<file path="config.mk">
export PLATFORM = ihp-sg13g2
export DESIGN_NAME = control_unit
export DESIGN_NICKNAME = d
export VERILOG_FILES = /design/src/rtl/cu_pkg.sv /design/src/rtl/cu_decode.sv /design/src/rtl/control_unit.sv
export SDC_FILE = /design/constraint.sdc
export NUM_CORES = 1
export LEC_CHECK = 0
export ABC_AREA = 0
export BUFFER_PORTS_ARGS = -buffer_cell sg13g2_buf_2
export CAP_MARGIN = 20
export CORE_MARGIN = 20
export CORE_UTILIZATION = 57
export DETAILED_ROUTE_END_ITERATION = 10
export GPL_ROUTABILITY_DRIVEN = 0
export PLACE_DENSITY_LB_ADDON = 0.05
export RECOVER_POWER = 25
export SYNTH_ARGS = -nofsm -noshare
export SYNTH_HDL_FRONTEND = slang
export SYNTH_SLANG_ARGS = --single-unit
</file>
<file path="constraint.sdc">
create_clock -name clk -period 2.7 [get_ports clk]
set_input_delay 0.135 -clock clk [delete_from_list [all_inputs] [get_ports clk]]
set_output_delay 0.135 -clock clk [all_outputs]
set_load 0.005 [all_outputs]
</file>
<file path="src/rtl/cu_pkg.sv">
// Shared definitions for the control unit: opcodes, ALU function codes,
// sequencer states and instruction classes.
package cu_pkg;

    localparam logic [3:0] OP_NOP  = 4'h0;
    localparam logic [3:0] OP_ADD  = 4'h1;
    localparam logic [3:0] OP_SUB  = 4'h2;
    localparam logic [3:0] OP_AND  = 4'h3;
    localparam logic [3:0] OP_OR   = 4'h4;
    localparam logic [3:0] OP_XOR  = 4'h5;
    localparam logic [3:0] OP_NOT  = 4'h6;
    localparam logic [3:0] OP_MOV  = 4'h7;
    localparam logic [3:0] OP_ADI  = 4'h8;
    localparam logic [3:0] OP_LDI  = 4'h9;
    localparam logic [3:0] OP_LD   = 4'hA;
    localparam logic [3:0] OP_ST   = 4'hB;
    localparam logic [3:0] OP_BRZ  = 4'hC;
    localparam logic [3:0] OP_BRN  = 4'hD;
    localparam logic [3:0] OP_JMP  = 4'hE;
    localparam logic [3:0] OP_HALT = 4'hF;

    localparam logic [3:0] FS_A   = 4'b0000;
    localparam logic [3:0] FS_ADD = 4'b0010;
    localparam logic [3:0] FS_SUB = 4'b0101;
    localparam logic [3:0] FS_AND = 4'b1000;
    localparam logic [3:0] FS_OR  = 4'b1001;
    localparam logic [3:0] FS_XOR = 4'b1010;
    localparam logic [3:0] FS_NOT = 4'b1011;
    localparam logic [3:0] FS_B   = 4'b1100;

    typedef enum logic [1:0] {
        FETCH = 2'd0,
        EXEC  = 2'd1,
        MEM   = 2'd2,
        HALT  = 2'd3
    } state_t;

    typedef enum logic [2:0] {
        CL_NOP    = 3'd0,
        CL_ALU    = 3'd1,
        CL_IMM    = 3'd2,
        CL_LD     = 3'd3,
        CL_ST     = 3'd4,
        CL_BRANCH = 3'd5,
        CL_JMP    = 3'd6,
        CL_HALT   = 3'd7
    } iclass_t;

    // Branch offsets are signed 6-bit; PC arithmetic is 8-bit and wraps.
    function automatic logic [7:0] sext6(input logic [5:0] imm);
        return {{2{imm[5]}}, imm};
    endfunction

endpackage

</file>
<file path="src/rtl/cu_decode.sv">
// Purely combinational opcode decoder: ALU function, operand/write-data
// selects, register-write enable and instruction class.
module cu_decode
    import cu_pkg::*;
(
    input  logic [3:0] op,
    output logic [3:0] fs,
    output logic       mb,
    output logic       md,
    output logic       rw_en,
    output iclass_t    iclass
);

    always_comb begin
        // NOTE: every output gets a default first so no path leaves it unassigned and infers a latch.
        fs     = FS_A;
        mb     = 1'b0;
        md     = 1'b0;
        rw_en  = 1'b0;
        iclass = CL_NOP;
        case (op)
            OP_ADD:  begin fs = FS_ADD; rw_en = 1'b1; iclass = CL_ALU; end
            OP_SUB:  begin fs = FS_SUB; rw_en = 1'b1; iclass = CL_ALU; end
            OP_AND:  begin fs = FS_AND; rw_en = 1'b1; iclass = CL_ALU; end
            OP_OR:   begin fs = FS_OR;  rw_en = 1'b1; iclass = CL_ALU; end
            OP_XOR:  begin fs = FS_XOR; rw_en = 1'b1; iclass = CL_ALU; end
            OP_NOT:  begin fs = FS_NOT; rw_en = 1'b1; iclass = CL_ALU; end
            OP_MOV:  begin fs = FS_B;   rw_en = 1'b1; iclass = CL_ALU; end
            OP_ADI:  begin fs = FS_ADD; mb = 1'b1; rw_en = 1'b1; iclass = CL_IMM; end
            OP_LDI:  begin fs = FS_B;   mb = 1'b1; rw_en = 1'b1; iclass = CL_IMM; end
            // The load's write happens in MEM on the ack cycle, never in EXEC.
            OP_LD:   begin md = 1'b1; rw_en = 1'b1; iclass = CL_LD; end
            OP_ST:   iclass = CL_ST;
            OP_BRZ,
            OP_BRN:  iclass = CL_BRANCH;
            OP_JMP:  iclass = CL_JMP;
            OP_HALT: iclass = CL_HALT;
            default: iclass = CL_NOP;
        endcase
    end

endmodule

</file>
<file path="src/rtl/control_unit.sv">
// Multi-cycle sequencer: fetches over imem req/ack, decodes into the
// datapath control word, sequences loads/stores and maintains the PC.
module control_unit
    import cu_pkg::*;
(
    input  logic        clk,
    input  logic        rst_n,
    output logic        imem_req,
    input  logic        imem_ack,
    input  logic [15:0] instr,
    output logic [7:0]  pc,
    output logic        dmem_req,
    output logic        dmem_we,
    input  logic        dmem_ack,
    input  logic        V,
    input  logic        C,
    input  logic        N,
    input  logic        Z,
    output logic        RW,
    output logic [2:0]  DA,
    output logic [2:0]  AA,
    output logic [2:0]  BA,
    output logic        MB,
    output logic        MD,
    output logic [3:0]  FS,
    output logic [7:0]  const_in,
    output logic        halted
);

    state_t      state;
    logic [15:0] ir;

    logic [3:0]  dec_fs;
    logic        dec_mb;
    logic        dec_md;
    logic        dec_rw_en;
    iclass_t     dec_iclass;

    logic [2:0]  f_dr;
    logic [2:0]  f_sa;
    logic [2:0]  f_sb;
    logic [5:0]  f_imm6;
    logic        branch_taken;

    // Overflow and carry have no consumer in this instruction set.
    logic        unused_flags;
    assign unused_flags = V ^ C;

    assign f_dr   = ir[11:9];
    assign f_sa   = ir[8:6];
    assign f_sb   = ir[5:3];
    assign f_imm6 = ir[5:0];

    cu_decode u_decode (
        .op     (ir[15:12]),
        .fs     (dec_fs),
        .mb     (dec_mb),
        .md     (dec_md),
        .rw_en  (dec_rw_en),
        .iclass (dec_iclass)
    );

    // Flags are combinational from this cycle's control word (FS=A on sa).
    always_comb begin
        branch_taken = 1'b0;
        if (dec_iclass == CL_JMP)
            branch_taken = 1'b1;
        else if (dec_iclass == CL_BRANCH)
            branch_taken = (ir[15:12] == OP_BRZ) ? Z : N;
    end

    always_ff @(posedge clk or negedge rst_n) begin
        // NOTE: IR is a single architectural register, so it is reset with the PC; sequential state uses <= only.
        if (!rst_n) begin
            state <= FETCH;
            pc    <= 8'h00;
            ir    <= 16'h0000;
        end else begin
            case (state)
                FETCH: begin
                    if (imem_ack) begin
                        ir <= instr;
                        pc <= pc + 8'd1;
                        case (instr[15:12])
                            OP_LD, OP_ST: state <= MEM;
                            OP_HALT:      state <= HALT;
                            default:      state <= EXEC;
                        endcase
                    end
                end
                EXEC: begin
                    // pc already points past the branch, so the offset is relative to pc+1.
                    if (branch_taken)
                        pc <= pc + sext6(f_imm6);
                    state <= FETCH;
                end
                MEM: begin
                    if (dmem_ack)
                        state <= FETCH;
                end
                HALT:    state <= HALT;
                default: state <= FETCH;
            endcase
        end
    end

    // Control word is a pure decode of registered state/IR, except the load
    // write strobes which must align with the cycle dmem_ack arrives.
    always_comb begin
        imem_req = 1'b0;
        dmem_req = 1'b0;
        dmem_we  = 1'b0;
        RW       = 1'b0;
        DA       = 3'd0;
        AA       = 3'd0;
        BA       = 3'd0;
        MB       = 1'b0;
        MD       = 1'b0;
        FS       = FS_A;
        const_in = 8'h00;
        halted   = 1'b0;
        case (state)
            FETCH: imem_req = 1'b1;
            EXEC: begin
                FS = dec_fs;
                MB = dec_mb;
                RW = dec_rw_en;
                case (dec_iclass)
                    CL_ALU: begin
                        DA = f_dr;
                        AA = f_sa;
                        BA = f_sb;
                    end
                    CL_IMM: begin
                        DA       = f_dr;
                        AA       = f_sa;
                        const_in = {2'b00, f_imm6};
                    end
                    CL_BRANCH: AA = f_sa;
                    default: ;
                endcase
            end
            MEM: begin
                dmem_req = 1'b1;
                dmem_we  = (dec_iclass == CL_ST);
                AA       = f_sa;
                if (dec_iclass == CL_ST)
                    BA = f_sb;
                if (dmem_ack && dec_iclass == CL_LD) begin
                    RW = dec_rw_en;
                    MD = dec_md;
                    DA = f_dr;
                end
            end
            HALT:    halted = 1'b1;
            default: ;
        endcase
    end

endmodule

</file>
==> results of run 1 <==
==> through the flow <==
step                      power (mW)  setup WS, ns  std cells
after floorplan                1.507         1.398        208
after global placement         1.764         1.148        267
after detailed placement       1.792         1.073        267
after CTS                      1.945         1.051        274
after global routing           2.076        0.9110        274
final                          1.929         1.043        274
==> power groups by stage <==
stage               sequential (mW)  combinational, mW  clock [mW]
floorplan                     0.876              0.631           0
global placement              0.908              0.856           0
detailed placement            0.915              0.877           0
CTS                           0.908              0.881       0.155
global route                  0.929              0.979       0.168
finish                        0.906              0.872       0.151
==> path summary, 6_finish.rpt <==
path | start | endpoint | depth (start not counted)
max | state[0] | pc[5] | 7
min | imem_ack | state[0] | 3
max reg2reg | state[0] | pc[5] | 7
min reg2reg | pc[7] | pc[7] | 1
max in group asynchronous | rst_n | ir[12] | 3
min in group asynchronous | rst_n | ir[2] | 1
==> layer usage <==
metal	global-route usage, %	vias up
Metal2	18.59	722
Metal3	12.01	32
Metal1	-	867
Metal5	0	-
Metal4	0	0
==> registers in the layout, summed over array words and instances, names as in the netlist <==
register and count:
state 2, pc 8, ir 16
==> critical path, stage by stage, from the launching register on <==
cell      delay (ns)
dfrbpq_1        0.26
nor2b_1         0.33
buf_1           0.22
nand2_1         0.13
a221oi_1        0.16
a221oi_1        0.13
mux2_1          0.20
xor2_1          0.10
==> cell type report <==
type / count / area share (%)
sequential: 26 / 34.09
timing repair buffer: 75 / 17.05
tie: 2 / 0.3885
clock buffer: 5 / 1.943
multi-input combinational: 156 / 45.07
clock inverter: 2 / 0.2914
inverter: 8 / 1.166
==> placed cells by master (no fill, tap or decap), drive strengths merged, types with 9 or more instances in the layout <==
cell type and n:
buf 80, dfrbpq 26, mux2 20, a21oi 18, and2 15, nand2 12, o21ai 12, nor2 11
nor2b 10, inv 10, nor3 9, nand3 9
==> cell families (layout without fill, tap and decap cells) <==
family                 Yosys count  count (layout)  share of synthesized area, %
XOR/XNOR                         8               8                         3.689
multiplexers                    20              20                         11.59
other                            1               2                        0.2306
AO/OA/AOI/OAI                   40              40                         12.68
buffers and inverters           24              90                         5.822
AND/OR/NAND/NOR                 88              88                         25.53
flip-flops                      26              26                         40.46
==> impl_metrics.json, run 1 <==
{
  "ff2ff_setup_slack_ns": 1.04,
  "cp-start-kind": "flip-flop",
  "routed-wl-metal4_um": 152,
  "synth_flop_cell": "dfrbpq_1",
  "p_leak_nw": 101.8,
  "min_path_type": "primary input to flip-flop",
  "final_cell_area_mm2": 0.003736,
  "fmax_mhz": 603.5,
  "drv_slew": 0,
  "synth.area.top_cells": "dfrbpq_1 40%, mux2_1 11%, a21oi_1 5.2%",
  "viasPerCell": 5.916,
  "timing.final.crit_period_ns": 1.657,
  "routedWlPerCell_um": 23.99,
  "fin_crit_sh_pct": 61.37,
  "core-area_mm2": 0.005030,
  "multi_input_area_mm2": 0.001684,
  "ys_types": 29,
  "setup_viol": 0,
  "finalNetCount": 298,
  "initial_core_util_pct": 62.59,
  "seq_area_frac_synth_pct": 40.46,
  "synth_top_area_share_pct": 40.46,
  "worstPathMaxFanout": 8,
  "holdWs_ns": 0.1242,
  "status": "finished clean",
  "cts.sinks": 26,
  "ant_nets": 0,
  "relSlewSlack_pct": 85.83,
  "clockPowerShare_pct": 7.8,
  "vias": 1621,
  "die_area_mm2": 0.01307,
  "critPathCaptureType": "flip-flop",
  "drv_fanout": 0,
  "ys_ff_latch": 26,
  "cts_resized": 0,
  "nWellTaps": 0,
  "port_buffers": 55,
  "setup-tns-final_ns": 0,
  "clockBufferDepth": 2,
  "yosysWarnings": 1,
  "dr.pass1.iters": 4,
  "placementRows": 18,
  "path_clk_slew_ns": 0.05,
  "worst-setup-path-type": "flip-flop to flip-flop",
  "synthCells": 207,
  "vdd_drop_max_v": 0.003161,
  "die_w_um": 114.3,
  "io_pins": 60,
  "post-dp-hpwl_mm": 5.451,
  "p_comb_share_pct": 45.2,
  "post-synth-top-count-cell": "dfrbpq_1",
  "dpl-instance-area_mm2": 0.003660,
  "rsz0062_at_grt": "no",
  "utilization_pct": 74.28,
  "drv_cap": 0,
  "wl_mm": 6.573,
  "yosysTopAreaCell": "dfrbpq_1",
  "metal2_length_mm": 3.404,
  "die_h_um": 114.3,
  "hold_viol": 0,
  "ff_latch_area_mm2": 0.001274,
  "dr.max_layer_used": "Metal4",
  "cp_data_required_time_ns": 2.77,
  "syn_area_mm2": 0.003148,
  "nFillCells": 243,
  "yosys-top-cells-count": "26 x dfrbpq_1, 19 x mux2_1, 18 x a21oi_1",
  "hold_buffers": 0,
  "areaGrowthSynthToFinish_pct": 18.67,
  "grt_max_degree": 9,
  "cts_setup_buffers": 0,
  "grt_overflow": 0,
  "fin_worst_skew_ns": 0.003820,
  "grt_pass1_wl_mm": 10.72,
  "metal3_length_mm": 3.016,
  "diodes": 0,
  "htreeDepth": 2,
  "p_int_mw": 1.286,
  "drive_above_1_share_pct": 20.80,
  "cts_tree": "done",
  "cts-root-buf": "buf_4",
  "first_global_vias": 1666,
  "drcViolationCount": 0,
  "clk_latency_ns": 0.19,
  "crit_arrival_ns": 1.73,
  "p_per_area_mw_per_mm2": 516.4,
  "p_sw_share_pct": 33.35,
  "antenna_found_initial": 0,
  "drt_iter0_markers": 83,
  "synth_area_per_cell_um2": 15.21,
  "pwr-share-seq_pct": 46.9,
  "grtUsageTotal_pct": 7.451,
  "numCtsBuffers": 5,
  "p_sw_uw": 643.5,
  "worst_pin_slew_ns": 0.3553
}
No activity file was read; power rests on OpenSTA's default activity.
==> inputs of run 2 (changes only) <==
Settings changed: ABC_AREA 0 to 1, CORE_UTILIZATION 57 to 46.
Clock period 2.7 ns to 1.35 ns, I/O delays scaled along.
==> run 2 against run 1 <==
Die area increased by 8.3%. First-iteration DRC count down 2.4%. Count of clock-buffer cells in the layout unchanged. Setup slack worse by 0.98 ns. Utilization fell by 13 points. Via count shrank 6.0%. Wire length fell by 3.7%. Clock power rose by 100%. Power up 62%. Non-clock buffer count increased by 5.
==> impl_metrics.json, run 2 <==
{
  "mostFrequentLayoutCells": "59 x buf_2, 30 x nor2_1, 26 x nand2_1, 26 x inv_1, 24 x dfrbpq_1",
  "crit_arrival_ns": 1.36,
  "vdd_drop_max_v": 0.007055,
  "first_global_vias": 1644,
  "clockBufferDepth": 2,
  "placementRows": 20,
  "cp_data_required_time_ns": 1.43,
  "relSlewSlack_pct": 90.36,
  "synth_top_area_share_pct": 44.40,
  "top_register": "ir",
  "rsz0062_at_grt": "yes",
  "cts.sinks": 26,
  "p_per_area_mw_per_mm2": 854.8,
  "grt_overflow": 0,
  "crit_path_cell_trace": "inv_4 > nor2_2 > buf_8 > nand2_2 > nand2_2 > nand2_2 > o21ai_1 > nand2_1 > nand2_2 > nand2_2 > nand2_2 > o21ai_1 > nor3_1 > nor2_1",
  "ant_nets": 0,
  "htreeDepth": 2,
  "fmax_mhz": 779.0,
  "worst_slack_ns": 0.06631,
  "path_clk_slew_ns": 0.05,
  "slowest_stage": "dfrbpq_2",
  "min_path_type": "primary input to flip-flop",
  "yosys-top-cells-count": "35 x nor2_1, 28 x nand2_1, 26 x dfrbpq_1",
  "grtUsageTotal_pct": 6.329,
  "vias": 1523,
  "largest_reg_flops": 16,
  "wl_mm": 6.328,
  "critPathMostFrequentCell": "nand2_2",
  "setup-tns-final_ns": 0,
  "cp-start-kind": "flip-flop",
  "die_area_mm2": 0.01415,
  "synth_area_per_cell_um2": 13.60,
  "nWellTaps": 0,
  "status": "finished clean",
  "ys_types": 21,
  "clk_latency_ns": 0.20,
  "cpPeakStageDelay_ns": 0.21,
  "synth_flop_cell": "dfrbpq_1",
  "setup_viol": 0,
  "post-synth-top-count-cell": "nor2_1",
  "post-dp-hpwl_mm": 5.234,
  "synth.area.top_cells": "dfrbpq_1 44%, nor2_1 8.9%, nand2_1 7.1%",
  "drv_slew": 0,
  "die_w_um": 119.0,
  "reg_top3": "ir: 16 flops, pc: 8 flops, state: 2 flops",
  "cts_tree": "done",
  "drv_cap": 0,
  "worst-setup-path-type": "flip-flop to flip-flop",
  "synthCells": 211,
  "fin_worst_skew_ns": 0.005386,
  "grt_pass1_wl_mm": 9.842,
  "worstPathMaxFanout": 4,
  "final_common_cell": "buf_2",
  "p_leak_nw": 160.4,
  "ff2ff_setup_slack_ns": 0.07,
  "critPathCaptureType": "flip-flop",
  "holdWs_ns": 0.04851,
  "antenna_found_initial": 0,
  "dr.pass1.iters": 4,
  "ys_ff_latch": 26,
  "worst_pin_slew_ns": 0.2416,
  "initial_core_util_pct": 48.20,
  "viasPerCell": 5.234,
  "areaGrowthSynthToFinish_pct": 27.26,
  "yosysWarnings": 1,
  "drv_fanout": 0,
  "drive_above_1_share_pct": 29.90,
  "fin_crit_sh_pct": 95.09,
  "yosysTopAreaCell": "dfrbpq_1",
  "grt_max_degree": 9,
  "seq_area_frac_synth_pct": 44.40,
  "numCtsBuffers": 5,
  "drt_iter0_markers": 81,
  "diodes": 0,
  "hold_buffers": 0,
  "syn_area_mm2": 0.002869,
  "core-area_mm2": 0.005951,
  "timing.final.crit_period_ns": 1.284,
  "hold_viol": 0,
  "dp_slack_ns": 0.005267,
  "die_h_um": 119.0,
  "routedWlPerCell_um": 21.75,
  "port_buffers": 55,
  "cts-root-buf": "buf_4",
  "drcViolationCount": 0,
  "finalNetCount": 315,
  "io_pins": 60
}
-- run 2: kinds of logic (layout without fill, tap and decap cells) --
| family | count (synthesis) | count (layout) | share of synthesized area (%) |
|---|---|---|---|
| AOI/OAI and AO/OA | 30 | 30 | 9.488 |
| muxes | 8 | 8 | 5.060 |
| buffers and inverters | 35 | 114 | 7.590 |
| DFF | 26 | 26 | 44.40 |
| and+or+nand+nor | 103 | 103 | 29.16 |
| other | 1 | 2 | 0.2530 |
| xor gates and xnor gates | 8 | 8 | 4.048 |
-- run 2: cell type report --
cell class                 count  area, µm²
fill                         351       2301
clock buffer                   5      72.58
tie                            2      14.52
multi-input combinational    149       1408
timing repair buffer          80      711.2
inverter                      27      156.0
clock inverter                 2      10.89
sequential                    26       1277
-- run 2: timing repair --
item / CTS / global route
endpoints found under the setup margin: 8 / 13
gates resized for setup: 2 / 13
setup buffers: 2 / 3
pin swaps: 1 / 4
cloned: 0 / 0
-- run 2: per-stage QoR --
| stage | utilization, % | total power [mW] | cells | cell area [µm²] |
|---|---|---|---|---|
| after floorplan | - | 2.325 | 212 | 2876 |
| after global placement | 58.17 | 2.742 | 279 | 3462 |
| after detailed placement | 58.17 | 2.770 | 279 | 3462 |
| after CTS | 60.00 | 3.090 | 288 | 3571 |
| after global routing | 61.34 | 3.326 | 291 | 3651 |
| final | 61.34 | 3.121 | 291 | 3651 |
-- run 2: worst paths after layout --
path / startpoint / endpoint / depth (start not counted)
max: state[0] / pc[7] / 14
min: instr[5] / ir[5] / 3
max reg2reg: state[0] / pc[7] / 14
min reg2reg: pc[0] / pc[0] / 1
max in group asynchronous: rst_n / pc[5] / 2
min in group asynchronous: rst_n / pc[2] / 1
-- run 2: power by group --
group	internal (mW)	total, mW	switching [mW]
Sequential	1.44	1.59	0.157
Clock	0.142	0.309	0.167
Combinational	0.575	1.22	0.643
Total	2.15	3.12	0.967
-- run 2: routing by layer --
layer | up-vias | track usage [%] | wire length [µm]
Metal4 | 0 | 0 | 53
Metal5 | - | 0 | 0
Metal3 | 12 | 10.62 | 2930
Metal1 | 846 | - | -
Metal2 | 665 | 15.29 | 3343
-- run 2: worst max-delay path, delay by kind of cell, from the launching register on --
kind | cells | cell delay (ns)
buf+inv | 2 | 0.12
flops | 1 | 0.21
simple gates | 10 | 0.65
compound gates | 2 | 0.19
==> inputs of run 3 (changes only) <==
Settings changed: CORE_UTILIZATION 46 to 51, GPL_TIMING_DRIVEN set to 0.
Clock period 1.35 ns to 1.3 ns, I/O delays scaled along.
==> run 3 against run 2 <==
The flow now finishes with violations (negative setup slack). First-iteration DRC count increased by 40%. Cell area increased by 6.2%. Clock skew fell by 0.00055 ns. Critical path type unchanged. Die area down 6.6%. Critical path depth did not move. Power is 8.6% higher.
==> impl_metrics.json, run 3 (same netlist as run 2, synthesis figures left out) <==
{
  "status": "finished, violations left",
  "violations": "negative setup slack",
  "viasPerCell": 5.224,
  "top_usage_layer": "Metal2",
  "areaGrowthSynthToFinish_pct": 35.17,
  "vias": 1635,
  "hold_viol": 0,
  "timing.final.crit_period_ns": 1.326,
  "fin_crit_sh_pct": 102.0,
  "initial_core_util_pct": 53.68,
  "wl_mm": 6.914,
  "reg_top3": "ir: 16 flops, pc: 8 flops, state: 2 flops",
  "min_path_cells": 3,
  "setup-tns-final_ns": -0.09261,
  "grt_max_degree": 9,
  "fmax_mhz": 754.1,
  "io_pins": 60,
  "metal4_usage_pct": 0.1119,
  "antenna_found_initial": 0,
  "critPathMostFrequentCell": "nand2_2",
  "cpPeakStageDelay_ns": 0.21,
  "drv_slew": 0,
  "largest_reg_flops": 16,
  "placementRows": 19,
  "path_buf_inv": 1,
  "top_register": "ir",
  "worst-setup-path-type": "flip-flop to flip-flop",
  "worst_slack_ns": -0.02605,
  "slowest_stage": "dfrbpq_2",
  "clk_latency_ns": 0.19,
  "p_per_area_mw_per_mm2": 873.7,
  "cts.sinks": 26,
  "mostFrequentLayoutCells": "66 x buf_2, 34 x buf_1, 26 x nand2_1, 26 x nor2_1",
  "grt_util_metal2_pct": 18.76,
  "diodes": 0,
  "multi_input_area_mm2": 0.001448,
  "rsz0062_at_grt": "yes",
  "nWellTaps": 0,
  "drv_fanout": 0,
  "total_power_mw": 3.388,
  "grt_overflow": 0,
  "critPathCaptureType": "flip-flop",
  "finalNetCount": 337,
  "worstSetupPathDepth": 14,
  "die_w_um": 115.0,
  "drcViolationCount": 0,
  "routedWlPerCell_um": 22.09,
  "clockBufferDepth": 2,
  "dr.pass1.iters": 4,
  "port_buffers": 55,
  "drt_iter0_markers": 113,
  "cp_data_required_time_ns": 1.38,
  "core-area_mm2": 0.005343,
  "grtUsagemetal3_pct": 11.44,
  "p_leak_nw": 115.6,
  "die_area_mm2": 0.01322,
  "min_path_type": "primary input to flip-flop",
  "hold_buffers": 0,
  "worst_pin_slew_ns": 0.2253,
  "setup_viol": 8,
  "ff_latch_area_mm2": 0.001277,
  "die_h_um": 115.0,
  "grt_pass1_wl_mm": 10.43,
  "htreeDepth": 2,
  "nFillCells": 268,
  "worstPathMaxFanout": 5,
  "crit_family": "simple AND/OR/NAND/NOR gates",
  "path_clk_slew_ns": 0.05,
  "post-dp-hpwl_mm": 5.198,
  "final_common_cell": "buf_2",
  "drive_above_1_share_pct": 33.55,
  "first_global_vias": 1656,
  "ant_nets": 0,
  "stdcell_count": 313,
  "relSlewSlack_pct": 91.01,
  "holdWs_ns": 0.05047,
  "cts-root-buf": "buf_4",
  "fin_worst_skew_ns": 0.004840,
  "placed_cells": 276,
  "vdd_drop_max_v": 0.006839,
  "drv_cap": 0,
  "crit_arrival_ns": 1.41,
  "ff2ff_path_depth": 14,
  "cp-start-kind": "flip-flop",
  "cts_tree": "done",
  "numCtsBuffers": 5,
  "dp_slack_ns": -0.1375,
  "grtUsageTotal_pct": 7.351,
  "crit_path_cell_trace": "buf_1 > nor2_2 > nand2_2 > nand2_2 > nand2_2 > o21ai_1 > nand2_1 > nand2_2 > nand2_2 > nand2_2 > o21ai_1 > nor2_1 > nor2_1 > nor2_1"
}
==> run 3: changes by cell type in the layout (fill, tap and decap cells not counted), sizes merged <==
cell	delta
buf	+22
==> run 3: final timing paths <==
path                         end     start  slack (ns)
setup reg to reg           pc[7]  state[1]       -0.03
max in group asynchronous  ir[7]     rst_n        0.70
setup / recovery           pc[7]  state[1]       -0.03
hold reg to reg            pc[0]     pc[0]        0.31
min in group asynchronous  pc[4]     rst_n        0.28
hold / removal             ir[0]  instr[0]        0.05
==> run 3: area by class of cell <==
class / count / share of cell area, %
tie: 2 / 0.3744
inverter: 27 / 4.399
sequential: 26 / 32.94
multi-input combinational: 149 / 37.34
buffer: 8 / 1.825
clock buffer: 5 / 1.872
clock inverter: 2 / 0.2808
timing repair buffer: 94 / 20.96
==> run 3: power by group <==
group / switching (mW) / internal [mW] / total [mW]
registers: 0.148 / 1.49 / 1.64
logic: 0.750 / 0.681 / 1.43
clock network: 0.170 / 0.147 / 0.317
==> run 3: metrics by stage <==
step / utilization, % / instance area [µm²]
after floorplan: - / 2876
after global placement: 63.16 / 3375
after detailed placement: 64.38 / 3440
after CTS: 69.81 / 3730
after global routing: 72.56 / 3877
final: 72.56 / 3877
==> run 3: what timing repair did <==
action / CTS / global route
setup buffers: 20 / 13
gates resized for setup: 17 / 22
endpoints found under the setup margin: 17 / 22
pin swaps: 12 / 10
==> run 3: layer usage <==
metal	part of all wire, %	wire (µm)
Metal3	43	2995
Metal5	0.058	4
Metal2	54	3765
Metal4	2.1	148
==> run 3: worst reg2reg max path, delay by kind of cell (launching register included) <==
kind | cells | stage delay (ns)
simple gates | 11 | 0.71
flops | 1 | 0.21
compound gates | 2 | 0.22
buf+inv | 1 | 0.08
